`config.mk`:
```
export PLATFORM = asap7
export DESIGN_NAME = cfg_stream_loader
export DESIGN_NICKNAME = d
export VERILOG_FILES = /design/src/rtl/cfg_stream_loader.sv
export SDC_FILE = /design/constraint.sdc
export NUM_CORES = 1
export LEC_CHECK = 0
export ABC_CLOCK_PERIOD_IN_PS = 1065
export BUFFER_PORTS_ARGS = -buffer_cell BUFx2_ASAP7_75t_R
export CAP_MARGIN = 25
export CORE_ASPECT_RATIO = 1.1
export CORE_MARGIN = 0.75
export CORE_UTILIZATION = 58
export CORNER = TC
export DETAILED_ROUTE_END_ITERATION = 12
export PLACE_DENSITY = 0.9
export SETUP_SLACK_MARGIN = 40.0
export SYNTH_ARGS = -nofsm -noshare
export SYNTH_HDL_FRONTEND = slang
export SYNTH_SLANG_ARGS = --single-unit
```
`constraint.sdc`:
```
# times in ps, capacitances in fF
create_clock -name clk -period 1065 [get_ports clk]
set_input_delay 213 -clock clk [delete_from_list [all_inputs] [get_ports clk]]
set_output_delay 213 -clock clk [all_outputs]
set_load 2 [all_outputs]
```
`src/rtl/cfg_stream_loader.sv`:
```
// Configuration stream loader: parses 3-word host commands (header, data_lo, data_hi)
// and issues single-cycle validated write strikes to the config manager.
module cfg_stream_loader #(
  parameter logic [7:0] MAGIC = 8'hC5
) (
  input  logic        clk,
  input  logic        rst,
  input  logic        s_valid,
  input  logic [31:0] s_data,
  input  logic        s_last,
  output logic        s_ready,
  output logic [1:0]  o_cfg_sel_module,
  output logic [7:0]  o_cfg_sram_sel,
  output logic [6:0]  o_cfg_addr_write,
  output logic        o_cfg_wr_en,
  output logic [63:0] o_cfg_data,
  output logic [7:0]  o_err_cnt,
  output logic [15:0] o_wr_cnt
);

  typedef enum logic [2:0] {ST_HDR, ST_LO, ST_HI, ST_ISSUE, ST_DROP} state_e;

  state_e      state_q, state_d;
  logic [1:0]  sel_q, sel_d;
  logic [7:0]  sram_q, sram_d;
  logic [6:0]  addr_q, addr_d;
  logic [31:0] lo_q, lo_d;
  logic        ready_q, ready_d;
  logic        wr_en_q, wr_en_d;
  logic [1:0]  sel_out_q, sel_out_d;
  logic [7:0]  sram_out_q, sram_out_d;
  logic [6:0]  addr_out_q, addr_out_d;
  logic [63:0] data_out_q, data_out_d;
  logic [7:0]  err_q, err_d;
  logic [15:0] wcnt_q, wcnt_d;

  logic        xfer, hdr_ok, range_ok, err_inc, issue;
  logic [1:0]  h_sel;
  logic [7:0]  h_sram;
  logic [6:0]  h_addr;

  // Handshake: a word moves only when s_valid and s_ready are both high at a rising
  // edge; s_valid may be held across stalls, and s_data/s_last are ignored otherwise.
  assign xfer   = s_valid & ready_q;
  assign h_sel  = s_data[23:22];
  assign h_sram = s_data[21:14];
  assign h_addr = s_data[13:7];

  always_comb begin
    range_ok = 1'b0;
    case (h_sel)
      2'd0:    range_ok = (h_addr < 7'd4);
      2'd1:    range_ok = (h_sram < 8'd16) && (h_addr < 7'd4);
      2'd2:    range_ok = (h_sram < 8'd32) && (h_addr < 7'd64);
      default: range_ok = (h_sram < 8'd64);
    endcase
  end

  assign hdr_ok = (s_data[31:24] == MAGIC) && (s_data[6:0] == 7'd0) && range_ok;

  always_comb begin
    state_d = state_q;
    sel_d   = sel_q;
    sram_d  = sram_q;
    addr_d  = addr_q;
    lo_d    = lo_q;
    err_inc = 1'b0;
    issue   = 1'b0;
    case (state_q)
      ST_HDR: begin
        if (xfer) begin
          if (hdr_ok && !s_last) begin
            sel_d   = h_sel;
            sram_d  = h_sram;
            addr_d  = h_addr;
            state_d = ST_LO;
          end else begin
            err_inc = 1'b1;
            state_d = (!hdr_ok && !s_last) ? ST_DROP : ST_HDR;
          end
        end
      end
      ST_LO: begin
        if (xfer) begin
          lo_d = s_data;
          if (s_last) begin
            err_inc = 1'b1;
            state_d = ST_HDR;
          end else begin
            state_d = ST_HI;
          end
        end
      end
      ST_HI: begin
        if (xfer) begin
          issue   = 1'b1;
          state_d = ST_ISSUE;
        end
      end
      ST_ISSUE: state_d = ST_HDR;
      ST_DROP: begin
        if (xfer && s_last) state_d = ST_HDR;
      end
      default: state_d = ST_HDR;
    endcase
  end

  // The data_hi word goes straight into the output register, so the strike appears
  // in the cycle right after its transfer edge and lasts exactly one cycle.
  always_comb begin
    ready_d    = (state_d != ST_ISSUE);
    wr_en_d    = issue;
    sel_out_d  = issue ? sel_q : 2'd0;
    sram_out_d = issue ? sram_q : 8'd0;
    addr_out_d = issue ? addr_q : 7'd0;
    data_out_d = issue ? {s_data, lo_q} : 64'd0;
    err_d      = (err_inc && (err_q != 8'hFF)) ? err_q + 8'd1 : err_q;
    wcnt_d     = issue ? wcnt_q + 16'd1 : wcnt_q;
  end

  always_ff @(posedge clk or posedge rst) begin
    if (rst) begin
      state_q    <= ST_HDR;
      sel_q      <= 2'd0;
      sram_q     <= 8'd0;
      addr_q     <= 7'd0;
      lo_q       <= 32'd0;
      ready_q    <= 1'b0;
      wr_en_q    <= 1'b0;
      sel_out_q  <= 2'd0;
      sram_out_q <= 8'd0;
      addr_out_q <= 7'd0;
      data_out_q <= 64'd0;
      err_q      <= 8'd0;
      wcnt_q     <= 16'd0;
    end else begin
      state_q    <= state_d;
      sel_q      <= sel_d;
      sram_q     <= sram_d;
      addr_q     <= addr_d;
      lo_q       <= lo_d;
      ready_q    <= ready_d;
      wr_en_q    <= wr_en_d;
      sel_out_q  <= sel_out_d;
      sram_out_q <= sram_out_d;
      addr_out_q <= addr_out_d;
      data_out_q <= data_out_d;
      err_q      <= err_d;
      wcnt_q     <= wcnt_d;
    end
  end

  assign s_ready          = ready_q;
  assign o_cfg_wr_en      = wr_en_q;
  assign o_cfg_sel_module = sel_out_q;
  assign o_cfg_sram_sel   = sram_out_q;
  assign o_cfg_addr_write = addr_out_q;
  assign o_cfg_data       = data_out_q;
  assign o_err_cnt        = err_q;
  assign o_wr_cnt         = wcnt_q;

endmodule
```
### Word level (Yosys, flattened, before mapping)

Cells that the tools add are included.
Widths: inputs -> output; s select.

* bits in latches: 0
* word-level logic and storage cells: 64
* flip-flop bits (word level): 159
* input port bits: 36
* memory bits (writable): 0
* bits in read-only memories: 0
* memories: 0

* shift-type cells: 0
* divide/modulo/power cells: 0
* add/subtract/negate cells: 2
* multiply operators: 0
* muxes and demuxes: 20
* $lt $le $gt $ge: 5
* equal/unequal tests: 8
* bitwise gates (word level): 1
* reduce and logical (&&, ||, !) cells: 15

Operator list (count)
* $mux 64: 1
* $mux 3: 6
* $add 16x1->16 const B: 1
* $pmux 3 s4: 1
* $add 8x1->8 const B: 1
* $eq 8x8->1 const B: 1
* $logic_and 1x1->1: 8
* $lt 8x5->1 const B: 1
* $lt 8x6->1 const B: 1
* $lt 8x7->1 const B: 1
* $mux 8: 1
* $ne 8x8->1 const B: 1
* $logic_not 7->1: 1
* $lt 7x3->1 const B: 1
* $lt 7x7->1 const B: 1
* $mux 7: 1
* $mux 1: 6
* $mux 2: 2
* $eq 3x1->1 const B: 1
* $eq 3x2->1 const B: 1
* $eq 3x3->1 const B: 1
* $logic_not 3->1: 1
* $ne 3x2->1 const B: 1
* $pmux 1 s3: 1
* other kinds (8): 9

### Longest topological paths before layout

* depth after elaboration: 11
* depth in mapped cells: 8

### Worst setup path after synthesis

Ideal clock, no wire load.

* path kind: input to register
* start point: in s_data[23]
* end point: reg addr_q[3]
* slack: 587.5 ps
* stages: 8
* arrival time: 458.7 ps
* cells stage by stage: OA22x2 OR5x1 OR4x1 OR5x1 BUFx6f BUFx12f NAND2x1 OA21x2

* longest elaborated chain between the ends: 5
* elaborated cells between the ends (all ways): 7
* those cells by class: 2 x eq/ne; 1 x mux; 4 x reduce/logical

Ends and longest elaborated chain
* start: declaration: line 9 `input logic [31:0] s_data,`
* $eq 2x2->1, or another cell as far along: line 51 `case (h_sel)`
* $pmux 1 s3 (*): line 51
* $logic_and 1x1->1 (*): line 59 `assign hdr_ok = (s_data[31:24] == MAGIC) && (s_data[6:0] == 7'd0) && range_ok;`
* $logic_and 1x1->1 (*): line 72 `if (hdr_ok && !s_last) begin`
* $reduce_and 3->1 (no source line) (*)
* end signal: assignment: line 140 `addr_q <= addr_d;`
* end: declaration: line 26 `logic [6:0] addr_q, addr_d;`

Mark *: on every way between the ends. The rest lies on a longest branch, timed or not.
A chain may end at the register's enable or synchronous reset.

### Worst setup path after layout

* start point: in s_valid
* end point: reg wcnt_q[1], in the netlist o_wr_cnt[1]

* longest elaborated chain between the ends: 3

Ends and longest elaborated chain
* start: declaration: line 8 `input logic s_valid,`
* $and 1x1->1: line 44 `assign xfer = s_valid & ready_q;`
* $mux 1: line 95 `if (xfer) begin`
* $mux 1: line 69 `case (state_q)`
* end signal: assignment: line 149 `wcnt_q <= wcnt_d;`
* end: declaration: line 35 `logic [15:0] wcnt_q, wcnt_d;`

Every way passes these cells.

==> flow_summary_export.csv <==
group,metric,value,unit
outcome,status,"finished clean",
clock_network,cts_hold_buffers,0,
power,power_density,2858,nW/µm²
placement,dp_hpwl,1.122,mm
clock_network,cts.sinks,159,
clock_network,worst_setup_hold_path_clk_slew,15,ps
drt,wirelength,1.581,mm
synthesis,netlist_instances,561,
setup_path,cp.required,1123,ps
sta,fmax,1931,MHz
floorplan,dieArea,201.2,µm²
global_route,overflow,0,
placement,dpl_worst_slack,446.8,ps
clock_network,cts_made_buffers,17,
sta,skew,5.604,ps
drt,vias,5624,
sta,relSlewSlack,26.44,%
synthesis,synth_cell_type_count,26,
floorplan,start_util,58.57,%
floorplan,top_level_ports,143,
synthesis,syn-cell-area,93.31,µm²
clock_network,cts-root-buf,"BUFx4",
synthesis,ys_seq_area_share,64.59,%
setup_path,critical_path.endpoint_type,"flop",
sta,post-route-period-util,48.63,%
synthesis,synth_warnings,1,
setup_path,crit_fanout,34,
sta,tightest_slew,235.4,ps
finish,nets,900,
drt,first_pass_iters,4,
finish,drive_gt1_share,33.14,%
finish,antenna_cells,0,
sta,maxSlewViolCount,0,
power,vdd_drop_max,1211,µV
drt,wl_per_cell,1.625,µm
sta,fin_ws,547.0,ps
sta,final-hold-violation-count,0,
drt,drc,0,
synthesis,avgSynthCellArea,0.1663,µm²
finish,n_fill_cell,753,
drt,viasPerCell,5.780,
synthesis,ys_dominant_reg_cell,"DFFASRHQNx1",
global_route,grt_util_all_layers,10.22,%
power,leakage,82.92,nW
flow_run,maxCapViolations,0,
sta,period_minus_slack,518.0,ps
global_route,grt_max_degree,95,
placement,io_buffers,142,
clock_network,clock_path_buffers,2,
clock_network,cts_tree,"built",
clock_network,htreeDepth,4,
sta,tns,0,ps
sta,rsz0062_at_grt,"false",
floorplan,row_count,49,
setup_path,path_class,"input port to flop",
finish,area_growth,25.78,%
placement,gp_congestion,0.5731,
global_route,grt_pass1_wl,2.567,mm
setup_path,start_kind,"input port",
synthesis,ys_ff_latch,159,
clock_network,cts_resized,0,
synthesis,postSynth.asyncResetShare,100.0,%
finish,final_cell_mix,"DFFASRHQNx1, TIEHIx1, BUFx2",
floorplan,core_area,159.3,µm²
drt,drtIter0Drc,173,
min_path,holdCritPathClass,"flop to flop",
drt,ant_nets,0,
global_route,first_global_vias,5511,
floorplan,chipWidth,13.59,µm
setup_path,cp.arrival,576,ps
clock_network,postCtsSetupBuffers,0,
clock_network,clk_latency,84,ps
finish,utilization,73.67,%
floorplan,fp.dieH,14.80,µm
sta,setup_viol,0,
registers in the layout, indices dropped and copies added, names as in the netlist, 2 cells and up:
signal and cells:
o_cfg_data 64, lo_q 32, o_wr_cnt 16, o_cfg_sram_sel 8, o_err_cnt 8, sram_q 8
addr_q 7, o_cfg_addr_write 7, state_q 3, o_cfg_sel_module 2, sel_q 2
worst paths after layout:
check                                     startpoint                             to  slack (ps)  cells past startpoint
worst max-delay path                         s_valid        o_wr_cnt[1]$_DFFE_PP0P_         547                      8
worst min-delay path            sel_q[1]$_DFFE_PP0P_  o_cfg_sel_module[1]$_DFF_PP0_          56                      1
worst max register to register  state_q[0]$_DFF_PP0_        o_wr_cnt[1]$_DFFE_PP0P_         618                      7
worst min register to register  sel_q[1]$_DFFE_PP0P_  o_cfg_sel_module[1]$_DFF_PP0_          56                      1
max in group asynchronous                        rst        o_wr_cnt[6]$_DFFE_PP0P_         712                      3
min in group asynchronous                        rst        o_cfg_data[8]$_DFF_PP0_         173                      2
final cells by class:
| type | count | area [µm²] | share of cell area [%] |
|---|---|---|---|
| clock inverters | 3 | 0.2333 | 0.1988 |
| clock buffers | 27 | 4.899 | 4.174 |
| multi-input cells | 264 | 25.88 | 22.05 |
| well taps | 98 | 2.858 | 2.435 |
| inverters | 116 | 5.132 | 4.373 |
| flip-flops and latches | 159 | 60.27 | 51.35 |
| repair buffers | 147 | 11.14 | 9.491 |
| tie cells | 159 | 6.955 | 5.925 |
power by group:
group | total (W) | internal (W) | leakage, nW | switching, W
Combinational | 0.0000413 | 0.0000186 | 49.3 | 0.0000226
Sequential | 0.000139 | 0.000131 | 26.2 | 0.00000798
Clock | 0.000155 | 0.0000935 | 7.37 | 0.0000614
Total | 0.000335 | 0.000243 | 82.9 | 0.0000920
critical path: stages:
cell,delay [ps]
BUFx2,17
INVx1,11
OR4x1,37
BUFx3,50
BUFx24,52
INVx1,115
AO21x1,42
AND2x2,20
synth_stat cells (all sizes together) (5+ instances only):
cell	instances	area [µm²]
NAND2	55	4.811
XNOR2	19	3.047
INV	116	5.088
OR5	5	0.5832
AND2	35	3.062
OR3	9	0.7873
OA21	50	5.103
DFFASRHQN	159	60.27
NOR2	59	5.161
BUF	21	2.027
OR4	8	0.8165
layer usage:
| layer | track usage, % | wire (µm) | vias to the layer above |
|---|---|---|---|
| M5 | 4.196 | 82 | 0 |
| M3 | 22.08 | 843 | 349 |
| M1 | - | - | 2121 |
| M7 | 0 | 0 | - |
| M4 | 3.586 | 152 | 99 |
| M6 | 0 | 0 | 0 |
| M2 | 20.43 | 502 | 3055 |
through the flow:
step | power [W] | instances | cell area, µm² | hold WS (ps)
final | 0.0003354 | 973 | 117.4 | 55.84
after CTS | 0.0003365 | 972 | 116.9 | 56.72
after global placement | 0.0001821 | 942 | 111.8 | 60.48
after floorplan | 0.0001707 | 719 | 100.2 | 59.77
after detailed placement | 0.0001830 | 942 | 111.8 | 60.97
after global routing | 0.0003452 | 973 | 117.4 | 57.52
logic make-up (layout without fill, tap and decap cells):
logic type	count (synthesis)	count (layout)	synth area share (%)
and+or+nand+nor	183	183	17.50
DFF	159	159	64.59
buffers and inverters	137	293	7.625
AOI/OAI and AO/OA	62	62	6.969
xor gates and xnor gates	19	19	3.266
other	1	159	0.04688
(Power assumes the default switching activity.)
